### src/rtl/cpu_sequencer_if.sv
// cpu_sequencer_if: opcode in, datapath strobes out between the sequencer and the CPU datapath.
interface cpu_sequencer_if;
   logic [2:0] opcode;
   logic       sel;
   logic       rd;
   logic       ld_ir;
   logic       pc_en;
   logic       ld_ac;
   logic       wr;
   logic       data_e;
   modport master (input opcode, output sel, rd, ld_ir, pc_en, ld_ac, wr, data_e);
   modport slave (output opcode, input sel, rd, ld_ir, pc_en, ld_ac, wr, data_e);
endinterface

### src/rtl/cpu_sequencer.sv
// cpu_sequencer: eight-phase fetch/execute/store control FSM for the 8-bit RISC CPU,
// with a sticky halt, single-step gating and a retired-instruction counter.
module cpu_sequencer #(
   parameter int RETIRE_W = 8
) (
   input  logic                clock,
   input  logic                reset,
   input  logic                enable,
   input  logic                step_mode,
   input  logic                step,
   cpu_sequencer_if.master     bus,
   output logic [2:0]          phase,
   output logic                halt,
   output logic [RETIRE_W-1:0] retired
);
   typedef enum logic [2:0] {
      INST_ADDR, INST_FETCH, INST_LOAD, IDLE, OP_ADDR, OP_FETCH, ALU_OP, STORE
   } state_t;
   localparam logic [2:0] OP_HLT = 3'b000;
   localparam logic [2:0] OP_ADD = 3'b010;
   localparam logic [2:0] OP_AND = 3'b011;
   localparam logic [2:0] OP_XOR = 3'b100;
   localparam logic [2:0] OP_LDA = 3'b101;
   localparam logic [2:0] OP_STO = 3'b110;
   state_t              state_q, state_d;
   logic                halt_d, adv, on, hlt, alu_op, sto;
   logic [RETIRE_W-1:0] retired_d;
   always_ff @(posedge clock or negedge reset)
      if (!reset) begin
         state_q <= INST_ADDR;
         halt    <= 1'b0;
         retired <= '0;
      end else begin
         state_q <= state_d;
         halt    <= halt_d;
         retired <= retired_d;
      end
   // reset is folded into the strobe gate so every strobe, sel included, drops the moment reset asserts
   always_comb begin
      adv         = enable && !halt;
      on          = reset && adv;
      hlt         = state_q == OP_ADDR && bus.opcode == OP_HLT;
      alu_op      = bus.opcode inside {OP_ADD, OP_AND, OP_XOR, OP_LDA};
      sto         = bus.opcode == OP_STO;
      state_d     = state_q;
      if (adv && !hlt && (state_q != INST_ADDR || !step_mode || step))
         state_d = state_t'(state_q + 3'd1);
      halt_d      = halt || (adv && hlt);
      retired_d   = retired + RETIRE_W'(adv && state_q == STORE);
      bus.sel     = on && state_q <= IDLE;
      bus.rd      = on && ((state_q >= INST_FETCH && state_q <= IDLE) || (state_q >= OP_FETCH && alu_op));
      bus.ld_ir   = on && (state_q == INST_LOAD || state_q == IDLE);
      bus.pc_en   = on && state_q == OP_ADDR && bus.opcode != OP_HLT;
      bus.ld_ac   = on && state_q == STORE && alu_op;
      bus.wr      = on && state_q == STORE && sto;
      bus.data_e  = on && (state_q == ALU_OP || state_q == STORE) && sto;
   end
   assign phase = state_q;
endmodule

### src/flat_wrapper.sv
// flat-port wrapper written by rule: the top's interface ports become plain ports
module cpu_sequencer_flat 
#(
   parameter int RETIRE_W = 8
)
  (clock, reset, enable, step_mode, step, phase, halt, retired, bus_opcode, bus_sel, bus_rd, bus_ld_ir, bus_pc_en, bus_ld_ac, bus_wr, bus_data_e);
  cpu_sequencer_if bus_i ();
  input  logic clock;
  input  logic reset;
  input  logic enable;
  input  logic step_mode;
  input  logic step;
  output logic [2:0] phase;
  output logic halt;
  output logic [RETIRE_W-1:0] retired;
  input wire logic [$bits(bus_i.opcode)-1:0] bus_opcode;
  output wire logic [$bits(bus_i.sel)-1:0] bus_sel;
  output wire logic [$bits(bus_i.rd)-1:0] bus_rd;
  output wire logic [$bits(bus_i.ld_ir)-1:0] bus_ld_ir;
  output wire logic [$bits(bus_i.pc_en)-1:0] bus_pc_en;
  output wire logic [$bits(bus_i.ld_ac)-1:0] bus_ld_ac;
  output wire logic [$bits(bus_i.wr)-1:0] bus_wr;
  output wire logic [$bits(bus_i.data_e)-1:0] bus_data_e;
  assign bus_i.opcode = bus_opcode;
  assign bus_sel = bus_i.sel;
  assign bus_rd = bus_i.rd;
  assign bus_ld_ir = bus_i.ld_ir;
  assign bus_pc_en = bus_i.pc_en;
  assign bus_ld_ac = bus_i.ld_ac;
  assign bus_wr = bus_i.wr;
  assign bus_data_e = bus_i.data_e;
  cpu_sequencer #(.RETIRE_W(RETIRE_W)) u_core (.clock(clock), .reset(reset), .enable(enable), .step_mode(step_mode), .step(step), .bus(bus_i), .phase(phase), .halt(halt), .retired(retired));
endmodule
### config.mk
export PLATFORM = asap7
export DESIGN_NAME = cpu_sequencer_flat
export DESIGN_NICKNAME = d
export VERILOG_FILES = /design/src/rtl/cpu_sequencer_if.sv /design/src/rtl/cpu_sequencer.sv /design/src/flat_wrapper.sv
export SDC_FILE = /design/constraint.sdc
export NUM_CORES = 1
export LEC_CHECK = 0
export BUFFER_PORTS_ARGS = -buffer_cell BUFx3_ASAP7_75t_R
export CORE_MARGIN = 1.2
export CORE_UTILIZATION = 35
export CORNER = WC
export CTS_CLUSTER_DIAMETER = 15
export DETAILED_ROUTE_END_ITERATION = 10
export SKIP_LAST_GASP = 1
export SYNTH_ARGS = -nofsm -noshare
export SYNTH_HDL_FRONTEND = slang
export SYNTH_SLANG_ARGS = --single-unit
### constraint.sdc
# times in ps, capacitances in fF
create_clock -name clock -period 1220 [get_ports clock]
set_input_delay 122 -clock clock [delete_from_list [all_inputs] [get_ports clock]]
set_output_delay 122 -clock clock [all_outputs]
set_load 5 [all_outputs]
### asap7_excerpts/config.mk
# From asap7/config.mk (excerpt)
# A value set with ?= is a default, which the design's own settings replace.
export DONT_USE_CELLS          = *x1p*_ASAP7* *xp*_ASAP7*
export DONT_USE_CELLS          += SDF* ICG*
export PLACE_DENSITY ?= 0.60
export MIN_ROUTING_LAYER       ?= M2
export MIN_CLK_ROUTING_LAYER   ?= M4
export MAX_ROUTING_LAYER       ?= M7
### asap7_excerpts/tech.lef
# From asap7/lef/asap7_tech_1x_201209.lef (excerpt)
LAYER M2
  TYPE ROUTING ;
  DIRECTION HORIZONTAL ;
  WIDTH 0.018 ;
  PITCH 0.045 0.036 ;
END M2
LAYER M3
  TYPE ROUTING ;
  DIRECTION VERTICAL ;
  PITCH 0.036 ;
  WIDTH 0.018 ;
END M3
LAYER M4
  TYPE ROUTING ;
  DIRECTION HORIZONTAL ;
  PITCH 0.048 ;
  WIDTH 0.024 ;
END M4
LAYER M5
  TYPE ROUTING ;
  DIRECTION VERTICAL ;
  PITCH 0.048 ;
  WIDTH 0.024 ;
END M5
LAYER M6
  TYPE ROUTING ;
  DIRECTION HORIZONTAL ;
  PITCH 0.064 ;
  WIDTH 0.032 ;
END M6
LAYER M7
  TYPE ROUTING ;
  DIRECTION VERTICAL ;
  PITCH 0.064 ;
  WIDTH 0.032 ;
  TYPE ROUTING ;
  DIRECTION VERTICAL ;
END M7
# From asap7/lef/asap7sc7p5t_28_R_1x_220121a.lef (excerpt)
SITE asap7sc7p5t
  CLASS CORE ;
  SIZE 0.054 BY 0.270 ;
END asap7sc7p5t
### asap7_excerpts/setRC.tcl
# From asap7/setRC.tcl (excerpt)
# Resistance in kohm and capacitance in fF, per um of wire. Final timing uses extracted values instead.
set_layer_rc -layer M2 -resistance 4.62311E-02 -capacitance 1.84542E-01
set_layer_rc -layer M3 -resistance 3.63251E-02 -capacitance 1.53955E-01
set_layer_rc -layer M4 -resistance 2.03083E-02 -capacitance 1.89434E-01
set_layer_rc -layer M5 -resistance 1.93005E-02 -capacitance 1.71593E-01
set_layer_rc -layer M6 -resistance 1.18619E-02 -capacitance 1.76146E-01
set_layer_rc -layer M7 -resistance 1.25311E-02 -capacitance 1.47030E-01
set_wire_rc -signal -resistance 3.23151E-02 -capacitance 1.73323E-01
set_wire_rc -clock -resistance 5.13971E-02 -capacitance 1.44549E-01
### asap7_excerpts/cells.lib
/* An excerpt, not the whole library; the values are those that the flow read. Cells: for some kinds
   of gate, the type with the most instances after synthesis of run 1. Some cells of the worst setup
   path after layout of run 1 are included. Some of that path's arcs have their delay table, in
   full. The other tables are samples, cut to their first index points. Units and nominal
   conditions, the same in each file, are given once. Other cells, attributes and tables are
   omitted. */
/* asap7/lib/NLDM/asap7sc7p5t_INVBUF_RVT_SS_nldm_220122.lib.gz */
library (asap7sc7p5t_INVBUF_RVT_SS_nldm_211120) {
  delay_model : table_lookup;
  capacitive_load_unit (1,ff);
  leakage_power_unit : "1pW";
  time_unit : "1ps";
  voltage_unit : "1V";
  input_threshold_pct_fall : 50;
  input_threshold_pct_rise : 50;
  nom_temperature : 100;
  nom_voltage : 0.63;
  output_threshold_pct_fall : 50;
  output_threshold_pct_rise : 50;
  slew_lower_threshold_pct_fall : 10;
  slew_lower_threshold_pct_rise : 10;
  slew_upper_threshold_pct_fall : 90;
  slew_upper_threshold_pct_rise : 90;
  operating_conditions (PVT_0P63V_100C) {
    process : 1;
    temperature : 100;
    voltage : 0.63;
  }
  lu_table_template (delay_template_7x7_x1) {
    variable_1 : input_net_transition;
    variable_2 : total_output_net_capacitance;
  }
  cell (BUFx3_ASAP7_75t_R) {
    area : 0.08748;
    pin (Y) {
      direction : output;
      function : "A";
      timing () {
        related_pin : "A";
        timing_sense : positive_unate;
        timing_type : combinational;
        cell_rise (delay_template_7x7_x1) {
          index_1 ("5, 10, 20, 40, 80, 160, 320");
          index_2 ("1.44, 2.88, 5.76, 11.52, 23.04, 46.08, 92.16");
          values ( \
            "21.6123, 25.3873, 32.0785, 44.7256, 69.5331, 118.873, 217.384", \
            "23.3848, 27.1437, 33.8478, 46.5008, 71.3093, 120.657, 219.173", \
            "27.1431, 30.8771, 37.5719, 50.2205, 75.0318, 124.384, 222.905", \
            "33.8486, 37.6256, 44.2903, 56.9299, 81.7746, 131.14, 229.669", \
            "43.5504, 47.4832, 54.324, 67.0602, 91.8163, 141.166, 239.709", \
            "57.0291, 61.3566, 68.4197, 81.1013, 105.991, 155.123, 253.688", \
            "75.1665, 80.082, 87.7301, 100.672, 125.284, 174.562, 273.628" \
          );
        }
      }
    }
    pin (A) {
      direction : input;
      capacitance : 0.587707;
    }
  }
  cell (INVx1_ASAP7_75t_R) {
    area : 0.04374;
    leakage_power () {
      value : 707.158;
    }
    pin (Y) {
      direction : output;
      function : "!A";
    }
    pin (A) {
      direction : input;
      capacitance : 0.578766;
    }
  }
}
/* asap7/lib/NLDM/asap7sc7p5t_SEQ_RVT_SS_nldm_220123.lib */
library (asap7sc7p5t_SEQ_RVT_SS_nldm_220123) {
  power_lut_template (passive_power_template_7x1) {
    variable_1 : input_transition_time;
  }
  cell (DFFASRHQNx1_ASAP7_75t_R) {
    area : 0.37908;
    leakage_power () {
      value : 4004.39;
    }
    pin (QN) {
      direction : output;
      function : "IQN";
    }
    pin (CLK) {
      direction : input;
      capacitance : 0.433982;
      internal_power () {
        when : "(!D * !RESETN * !SETN * !QN)";
        rise_power (passive_power_template_7x1) {
          index_1 ("5, 10");
          values ( \
            "0.212268, 0.210696" \
          );
        }
      }
    }
    pin (D) {
      direction : input;
      capacitance : 0.527811;
    }
    pin (RESETN) {
      direction : input;
      capacitance : 0.704025;
    }
    pin (SETN) {
      direction : input;
      capacitance : 1.02641;
    }
    ff (IQN,IQNN) {
      clear : "!SETN";
      clocked_on : "CLK";
      next_state : "!D";
      preset : "!RESETN";
    }
  }
}
/* asap7/lib/NLDM/asap7sc7p5t_SIMPLE_RVT_SS_nldm_211120.lib.gz */
library (asap7sc7p5t_SIMPLE_RVT_SS_nldm_211120) {
  lu_table_template (delay_template_7x7_x1) {
    variable_1 : input_net_transition;
    variable_2 : total_output_net_capacitance;
  }
  power_lut_template (power_template_7x7_x1) {
    variable_1 : input_transition_time;
    variable_2 : total_output_net_capacitance;
  }
  cell (AND4x1_ASAP7_75t_R) {
    area : 0.10206;
    pin (Y) {
      direction : output;
      function : "(A * B * C * D)";
      timing () {
        related_pin : "D";
        timing_sense : positive_unate;
        timing_type : combinational;
        cell_rise (delay_template_7x7_x1) {
          index_1 ("5, 10, 20, 40, 80, 160, 320");
          index_2 ("0.72, 1.44, 2.88, 5.76, 11.52, 23.04, 46.08");
          values ( \
            "43.3914, 49.9069, 60.9127, 80.4772, 117.769, 191.556, 338.79", \
            "44.5257, 51.027, 62.0362, 81.602, 118.901, 192.684, 339.922", \
            "46.4281, 52.9465, 63.9305, 83.499, 120.806, 194.587, 341.828", \
            "49.7909, 56.275, 67.2258, 86.797, 124.097, 197.876, 345.118", \
            "55.1889, 61.8948, 73.0476, 92.7274, 130.075, 203.869, 351.122", \
            "63.6365, 70.4757, 81.997, 101.987, 139.692, 213.554, 360.796", \
            "76.2122, 83.6439, 95.6035, 116.203, 154.206, 228.543, 376.109" \
          );
        }
      }
    }
    pin (A) {
      direction : input;
      capacitance : 0.553061;
    }
    pin (B) {
      direction : input;
      capacitance : 0.510941;
    }
    pin (C) {
      direction : input;
      capacitance : 0.507309;
    }
    pin (D) {
      direction : input;
      capacitance : 0.526481;
    }
  }
  cell (OR3x1_ASAP7_75t_R) {
    area : 0.08748;
    leakage_power () {
      value : 1201.74;
    }
    pin (Y) {
      direction : output;
      function : "(A) + (B) + (C)";
    }
    pin (A) {
      direction : input;
      capacitance : 0.549179;
    }
    pin (B) {
      direction : input;
      capacitance : 0.510903;
    }
    pin (C) {
      direction : input;
      capacitance : 0.511424;
    }
  }
  cell (XNOR2x2_ASAP7_75t_R) {
    area : 0.16038;
    leakage_power () {
      value : 3279.96;
    }
    pin (Y) {
      direction : output;
      function : "(A * B) + (!A * !B)";
      internal_power () {
        related_pin : "B";
        when : "!A";
        rise_power (power_template_7x7_x1) {
          index_1 ("5, 10, 20");
          index_2 ("1.44, 2.88, 5.76");
          values ( \
            "0.379542, 0.384957, 0.390199", \
            "0.376069, 0.38137, 0.386632", \
            "0.372643, 0.377975, 0.383263" \
          );
        }
      }
    }
    pin (A) {
      direction : input;
      capacitance : 0.902191;
    }
    pin (B) {
      direction : input;
      capacitance : 0.858791;
    }
  }
}
Word level (Yosys, flattened, before mapping)
Cells that the tools add are included.

storage, ports and cells
  output and inout bits = 19
  register bits = 12
  logic and storage cells = 50

operators by class
  eq/ne operators = 10
  reductions and logical operators = 32
  add/sub/neg operators = 2
  magnitude comparators = 3

operator list
  cell                                                                number
  logical AND 1 bit                                                   19
  == test 3 bit (second input constant)                               6
  == test 3 x 2 -> 1 bit (second input constant)                      4
  adder 8 x 1 -> 8 bit                                                1
  logical OR 1 bit                                                    6
  nonzero test 3 bit                                                  2
  nonzero test 4 bit                                                  1
  adder 3 x 1 -> 3 bit (second input constant)                        1
  greater-or-equal comparator 3 x 1 -> 1 bit (second input constant)  1
  greater-or-equal comparator 3 bit (second input constant)           1
  <= comparator 3 x 2 -> 1 bit (second input constant)                1
  zero test 1 bit                                                     3
  zero test 3 bit                                                     1

Longest topological paths before layout
Gate-level depths: netlist of run 1.

  depth in word-level cells = 5
  gate-level depth with buffers = 5
  depth with buffers taken out = 4

Worst setup path before layout of run 1
OpenSTA, ideal clock, no wires.

  path type = reg-to-output
  start point = reg u_core.state_q[0] (netlist: u_core.phase[0])
  end point = out bus_wr
  setup slack = 778.8 ps
  arrival = 319.2 ps
  stages on the path, launching flop included = 4
  cells stage by stage = DFFASRHQNx1 INVx1 AND3x1 AND4x1

between the ends
  longest elaborated chain between the ends = 3

ends and longest elaborated chain
  what                            RTL line             RTL
  from (decl)                     cpu_sequencer.sv:25  state_t state_q, state_d;
  from (signal assigned)          cpu_sequencer.sv:34  state_q <= state_d;
  == test 3 bit                   cpu_sequencer.sv:55  bus.wr = on && state_q == STORE && sto;
  logical AND 1 bit (2 in a row)  cpu_sequencer.sv:55
  to (decl)                       flat_wrapper.sv:22   output wire logic [$bits(bus_i.wr)-1:0] bus_wr;

No other way between the ends.

Worst setup path after layout of run 1
  start point = reg u_core.halt
  end point = out bus_wr

between the ends
  longest elaborated chain between the ends = 5

ends and longest elaborated chain
  what                            RTL line             RTL
  from (decl)                     cpu_sequencer.sv:13  output logic halt,
  from (signal assigned)          cpu_sequencer.sv:35  halt <= halt_d;
  zero test 1 bit                 cpu_sequencer.sv:40  adv = enable && !halt;
  logical AND 1 bit               cpu_sequencer.sv:40
  logical AND 1 bit               cpu_sequencer.sv:41  on = reset && adv;
  logical AND 1 bit (2 in a row)  cpu_sequencer.sv:55

No other way between the ends.

The excerpt's cells in the synthesized netlist of run 1
cells by type
  cell type                      number  total area (um^2)
  INVx1                          15      0.656
  DFFASRHQNx1                    12      4.549
  XNOR2x2                        6       0.962
  OR3x1                          5       0.437
  AND4x1                         1       0.102
  BUFx3                          1       0.087
  types not in the excerpt (18)  32      3.353
  all cells                      72      10.148

Cell delays on the worst setup path of the routed design of run 1
With extracted wires. A load is pins plus wire; the timer also models wire resistance, so a delay can differ from the table's value at that load.

launch
  path type = reg-to-output
  launch clock arrival = 60.1 ps

arc by arc
  cell type    timing arc  transitions   input wire delay (ps)  input slew (ps)  load (fF)  cell delay (ps)  arrival at the output (ps)
  DFFASRHQNx1  CLK -> QN   rise -> rise  0.0                    36.1             4.07       117.2            177.4
  AND3x1       C -> Y      rise -> rise  0.2                    80.5             3.41       67.3             244.9
  AND3x1       C -> Y      rise -> rise  0.3                    59.1             1.19       48.0             293.2
  AND4x1       D -> Y      rise -> rise  0.1                    27.1             0.63       46.8             340.1
  BUFx3        A -> Y      rise -> rise  0.0                    21.3             5.19       36.4             376.6

at the end point
  arrival = 377.1 ps
  required time = 1098.0 ps
  setup slack = 720.9 ps

==> impl_results.md, run 1 <==
- Boundary Pins: 27
- CTS max path bufs: 2
- Average vias per placed instance: 5.01
- Final Cycle Share: 40.9%
- Final Hold Viols: 0
- H-tree lvl count: 1
- Setup violators final: 0
- Most used cell, CP: AND3x1
- CTS sink count: 12
- DR pass1 iterations: 2
- Pin count of the biggest net entering global routing: 14
- Initial Utilization: 37.4%
- Die ar.: 60.6 um^2
- Slew Viols, Final: 0
- Leak Pwr: 0.184 uW
- Sequential area share after synthesis: 44.8%
- Cell taking the most area after synthesis: DFFASRHQNx1
- DP HPWL: 151 um
- Die height: 7.78 um
- Multi-input gate area: 4.59 um^2
- DR iter-0 viols: 22
- Area of the mapped netlist: 10.1 um^2
- Reg power frac: 41.0%
- Buf+Inv Stages, Crit Path: 1
- Crit path DAT: 377 ps
- Worst reg2reg path depth: 4
- Final WL: 180 um
- Placed cell count: 144
- Critical path fanouts, max: 6
- Crit-path cells: AND3x1 -> AND3x1 -> AND4x1 -> BUFx3
- Worst slew pin tran: 104 ps
- Synth top area share: 44.8%
- Reg2reg end: u_core.retired[7]
- Hold_buf cts: 0
- Switching share of power: 25.9%
- Worst r2r src: u_core.phase[1]
- PwrDens: 1010 nW/um^2
- GRT Residual Overflow: 0
- Die width: 7.78 um
- Fmax achieved: 2.00 GHz
- Clk root buf: BUFx2
- Cell-internal power: 10.4 uW
- Drt wl/cell: 1.22 um
- Min Tclk post-route: 499 ps
- Rows: 19
- Wl on M2: 63 um
- Post-Syn Area per Cell: 0.141 um^2
- Register area: 4.55 um^2
- Status: complete, no violations
- Global-route wire length before repair: 304 um
- Port bufs: 26
- Setup TNS: 0 ps
- Unrepaired setup endpoints after global routing: false
- Fillers: 153
- VDD IR max: 0.463 mV
- Clock Power Share: 50.1%
- CTS tree: built
- Worst setup EP type: output port
- DRC viols: 0
- Placer Congestion: 0.452
- NetSw: 3.70 uW
- CTS Buf Count: 3
- WS Path Type: reg2out
- Top Family by Delay on Critical Path: simple AND/OR/NAND/NOR gates
- WP data required: 1098 ps
- Ys Warns: 1
- Cell count after synthesis: 72
- Logic pwr share: 8.9%
- Vias in the first global route: 732
- Worst Clk Skew: 4.21 ps
- Fraction of layout instances using a drive strength above 1: 41.8%
- Wire length on M4: 18 um
- HP Class: in2async
- Clock slew at reported path FFs: 36 ps
- Yosys reg bits: 12
- Core area: 27.1 um^2
- Vias: 741
- N_diodes: 0
- Cell variety after synth: 24
- Crit start category: register
- GRT Total Usage: 3.96%
- Clock Latency Late Sink: 60 ps
- Synthesis-to-layout area growth: 38.9%
- Synth area leaders: DFFASRHQNx1 (45%), XNOR2x2 (9.5%), INVx1 (6.5%), OR3x1 (4.3%), AND2x2 (3.4%)
- Nets: 119
- M3 routed WL: 83 um
- Critical Path Slowest Stage Cell: DFFASRHQNx1
- Fin cells: 148
- Setup bufs post-CTS: 0
- Worst reg2reg setup slack: 793 ps
- Max Cap Viol: 0
- Post-route ant nets: 0
- Max-slew headroom: 67.6%
- CTS resizes: 0
- Max incr delay on CP: 117 ps
-- through the flow --
step                power, uW  cell area [um^2]  setup slack (ps)  util (%)  hold slack [ps]
floorplan                6.57              10.6               779         -             91.8
CTS                      14.4              14.1               720      51.9             52.8
detailed placement       7.34              13.7               735      50.5             98.0
global route             14.8              14.1               708      51.9             50.4
finish                   14.3              14.1               721      51.9             53.8
global placement         7.32              13.7               738      50.5             95.6
-- cell type report --
class	instances	share of cell area [%]
multi-input combinational	41	32.6
sequential	12	32.3
timing repair buffer	26	16.1
tap	38	7.86
inverter	15	4.65
tie	12	3.72
clock buffer	4	2.79
-- placed cells by master (no fill, tap or decap) --
cell type    instances
AND2x2               4
XOR2x2               1
TIEHIx1             12
AND4x1               1
BUFx8                1
NOR2x1               2
OA211x2              1
NAND2x1              2
AND5x1               3
AND3x1               3
OR3x1                5
OR3x2                1
OR4x2                1
BUFx3               26
XNOR2x2              6
INVx1               15
OR4x1                2
DFFASRHQNx1         12
OR2x2                2
OR5x1                1
BUFx2                3
OAI21x1              3
AO21x1               1
XNOR2x1              2
-- kinds of logic after synthesis --
family / count (synthesis) / synth area share (%)
AOI/OAI and AO/OA: 5 / 5.46
DFF: 12 / 44.8
xor gates and xnor gates: 9 / 14.5
and+or+nand+nor: 27 / 25.3
buffers and inverters: 18 / 9.48
other: 1 / 0.431
-- power by group through the flow --
stage	combinational [uW]	clock, uW	sequential (uW)
after floorplan	0.513	0	6.05
after global placement	1.27	0	6.05
after detailed placement	1.29	0	6.05
after CTS	1.28	7.29	5.87
after global routing	1.37	7.62	5.86
final	1.27	7.16	5.87
-- metal layers --
| layer | vias to the layer above | share of wire [%] | track usage [%] |
|---|---|---|---|
| M1 | 292 | - | - |
| M2 | 377 | 35 | 8.02 |
| M3 | 50 | 46 | 7.27 |
| M4 | 22 | 10 | 2.29 |
| M5 | 0 | 8.9 | 2.07 |
| M6 | 0 | 0 | 0 |
| M7 | - | 0 | 0 |
-- cells in the mapped netlist --
master / instances
OR4x1: 2
AND2x2: 4
INVx1: 15
XNOR2x1: 2
XNOR2x2: 6
DFFASRHQNx1: 12
OR2x2: 2
OR3x2: 1
OA211x2: 1
AO21x1: 1
OR4x2: 1
OR5x1: 1
XOR2x2: 1
BUFx3: 1
NAND2x1: 2
AND5x1: 3
BUFx2: 1
BUFx6f: 1
AND4x1: 1
NOR2x1: 2
OAI21x1: 3
OR3x1: 5
TIEHIx1: 1
AND3x1: 3
-- flip-flops by register name, indices dropped and copies added (netlist names) --
register and flops:
u_core.retired 8, u_core.halt 1, u_core.phase 3
-- worst max-delay path by stage --
stage | startpoint | end | slack, ps | cells past startpoint
final | u_core.halt | bus_wr | 721 | 4
after global routing | u_core.halt | bus_wr | 708 | 4
after CTS | u_core.halt | bus_wr | 720 | 4
after detailed placement | reset | bus_wr | 735 | 5
after global placement | reset | bus_wr | 738 | 5
after floorplan | u_core.phase[0] | bus_wr | 779 | 3
Note: power is estimated with default switching activity, not from simulation.
==> inputs of run 2 (changes only) <==
ABC_AREA = 1   (was not set)
clock period = 480 ps   (was 1220 ps; I/O delays follow)
==> impl_results.md, run 2 <==
- Worst reg2reg setup slack: 104 ps (-689 ps)
- Drt wl/cell: 1.27 um (+4.1%)
- Worst r2r src: u_core.phase[2]
- Fmax achieved: 2.23 GHz
- Logic pwr share: 53.2% (+44 points)
- Vias in the first global route: 859 (+17%)
- Critical Path Slowest Stage Cell: DFFASRHQNx1
- Crit path DAT: 400 ps (+23 ps)
- Switching share of power: 47.3% (+21 points)
- H-tree lvl count: 1 (unchanged)
- M3 routed WL: 100 um (+20%)
- Post-route ant nets: 0 (unchanged)
- Worst slew pin tran: 151 ps (+47.7 ps)
- WP data required: 432 ps (-666 ps)
- Yosys reg bits: 12 (unchanged)
- Asr flop ratio synth: 100% (unchanged)
- Top Family by Delay on Critical Path: flip-flops
- Top_reg_cell synth: DFFASRHQNx1
- Die ar.: 68.0 um^2 (+12%)
- Post-Syn Area per Cell: 0.139 um^2 (-1.2%)
- Die width: 8.25 um (+6.0%)
- Final Hold Viols: 0 (unchanged)
- Initial Utilization: 36.5% (-0.84 points)
- Worst reg2reg path depth: 4 (unchanged)
- Min Tclk post-route: 448 ps
- DRC viols: 0 (unchanged)
- Max incr delay on CP: 144 ps (+27 ps)
- Post-synthesis compound-gate area fraction: 9.01% (+3.6 points)
- Most flops, register: u_core.retired
- Ys Warns: 1 (unchanged)
- Setup TNS: 0 ps (unchanged)
- Fraction of layout instances using a drive strength above 1: 42.5% (+0.70 points)
- Global-route wire length before repair: 360 um (+18%)
- Largest family of logic cells by synthesized area: simple AND/OR/NAND/NOR gates
- Most frequent cells in the layout: BUFx3 (26), INVx1 (12), DFFASRHQNx1 (12), TIEHIx1 (12), NOR2x1 (10)
- Leak Pwr: 0.176 uW (-4.2%)
- Fin cells: 169 (+14%)
- Slew Viols, Final: 0 (unchanged)
- CTS tree: built
- Commonest non-fill, non-tap cell in the layout: BUFx3
- Number of flip-flops in the largest register: 8 (unchanged)
- WS Path Type: reg2out
- Cell taking the most area after synthesis: DFFASRHQNx1
- Cell count after synthesis: 86 (+19%)
- Hold_buf cts: 1 (+1)
- Placer Congestion: 0.449 (-0.62%)
- Pin count of the biggest net entering global routing: 15 (+1)
- Nets: 136 (+14%)
- HP Class: in2reg
- Max Cap Viol: 0 (unchanged)
- Setup violators final: 0 (unchanged)
- Average vias per placed instance: 4.93 (-1.6%)
- Final Cycle Share: 93.3%
- GRT Residual Overflow: 0 (unchanged)
- Buf+Inv Stages, Crit Path: 1 (unchanged)
- Die height: 8.25 um (+6.0%)
- Wire length on M4: 17 um (-5.6%)
- Boundary Pins: 27 (unchanged)
- Port bufs: 26 (unchanged)
- Placed cell count: 163 (+13%)
- Worst Clk Skew: 5.50 ps (+1.29 ps)
- Synth top area share: 38.0% (-6.8 points)
- Synth area leaders: DFFASRHQNx1 (38%), NOR2x1 (7.3%), XOR2x2 (6.7%), NAND2x1 (5.1%), INVx1 (4.4%)
- Crit-path cells: NAND2x2 -> NOR2x1 -> OA211x2 -> BUFx3
- CTS max path bufs: 2 (unchanged)
- Reg2reg end: u_core.retired[4]
- GRT Total Usage: 4.19% (+0.22 points)
- NetSw: 61.4 uW (+1600%)
- DP HPWL: 181 um (+20%)
- Wl on M2: 77 um (+22%)
- Simple-Gate Fraction of Synth Area: 36.8% (+11 points)
- VDD IR max: 3.78 mV (+720%)
- Core area: 32.8 um^2 (+21%)
- PwrDens: 7980 nW/um^2 (+690%)
- Xor/xnor share of the synthesized area: 8.16% (-6.4 points)
- Final WL: 214 um (+19%)
- Setup bufs post-CTS: 0 (unchanged)
- Hold Path Depth: 2
- Clock Power Share: 14.1% (-36 points)
- Synthesis-to-layout area growth: 35.9%
- Clk root buf: BUFx2
- Adder-cell share of the synthesized area: 0% (unchanged)
- DR iter-0 viols: 11 (-50%)
- CTS Buf Count: 3 (unchanged)
- Reg power frac: 32.7% (-8.3 points)
- Clock slew at reported path FFs: 38 ps (+2 ps)
- Clock Latency Late Sink: 61 ps (about the same)
- DR pass1 iterations: 2 (unchanged)
- Rows: 21 (+2)
- Cell-internal power: 68.3 uW (+560%)
- Vias: 833 (+12%)
- N_diodes: 0 (unchanged)
- CTS resizes: 0 (unchanged)
- Status: complete, no violations
- Worst setup EP type: output port
- Crit start category: register
- Critical path fanouts, max: 5 (-1)
- WHS Endpoint: u_core.halt
- CTS sink count: 12 (unchanged)
- Cell variety after synth: 27 (+13%)
- Unrepaired setup endpoints after global routing: false
- Area of the mapped netlist: 12.0 um^2 (+18%)
- Max-slew headroom: 52.7% (-15 points)
- Sequential area share after synthesis: 38.0% (-6.8 points)
- Hold Crit Start: enable
- Most common library cells after synthesis: DFFASRHQNx1 (12), INVx1 (12), NOR2x1 (10)
## run 2: final cells by class
cell class | instances | area [um^2]
fill | 185 | 16.5
multi-input combinational | 56 | 6.46
sequential | 12 | 4.55
timing repair buffer | 28 | 2.42
tap | 42 | 1.22
inverter | 15 | 0.700
tie | 12 | 0.525
clock buffer | 4 | 0.394
## run 2: kinds of logic after synthesis
group | after synthesis
compound gates | 10
xor+xnor | 6
buf+inv | 17
flops | 12
other cells | 1
simple gates | 40
## run 2: stage by stage
step           total power [uW]  util [%]  setup slack [ps]  hold WS, ps  area [um^2]
2_1_floorplan              96.4         -               114         19.8         12.5
3_3_place_gp                112      48.0               108         52.6         15.7
3_5_place_dp                113      48.0               103         52.7         15.7
4_1_cts                     131      49.4              28.4         1.54         16.2
5_1_grt                     136      49.7              15.7         12.9         16.3
6_report                    130      49.7              32.0         15.2         16.3
## run 2: worst max-delay path by stage
stage,start,to,slack (ps),depth (start not counted)
2_1_floorplan,u_core.phase[1],bus_wr,114,3
3_3_place_gp,u_core.phase[2],u_core.retired[2],108,4
3_5_place_dp,u_core.phase[0],bus_pc_en,103,4
4_1_cts,u_core.phase[0],bus_pc_en,28,4
5_1_grt,u_core.phase[0],bus_pc_en,16,4
6_report,u_core.phase[0],bus_pc_en,32,4
## run 2: power groups by stage
stage	combinational, uW	clock [uW]	sequential, uW
floorplan	57.1	0	39.3
global placement	69.2	0	43.0
detailed placement	69.5	0	43.2
CTS	69.9	18.6	42.7
global route	72.8	19.4	43.5
finish	69.2	18.3	42.5
## run 2: layer usage
layer / track usage, % / up-vias / part of all wire (%)
M7: 0 / - / 0
M6: 0 / 0 / 0
M5: 1.90 / 0 / 8.4
M4: 2.74 / 23 / 7.9
M3: 8.22 / 43 / 47
M2: 7.80 / 434 / 36
M1: - / 333 / -
## run 2: worst reg2reg max path, stage by stage, from the launching register on
cell         delay, ps
DFFASRHQNx1        152
NOR3x2              58
NAND3x2             47
NOR2x1              36
XOR2x2              55
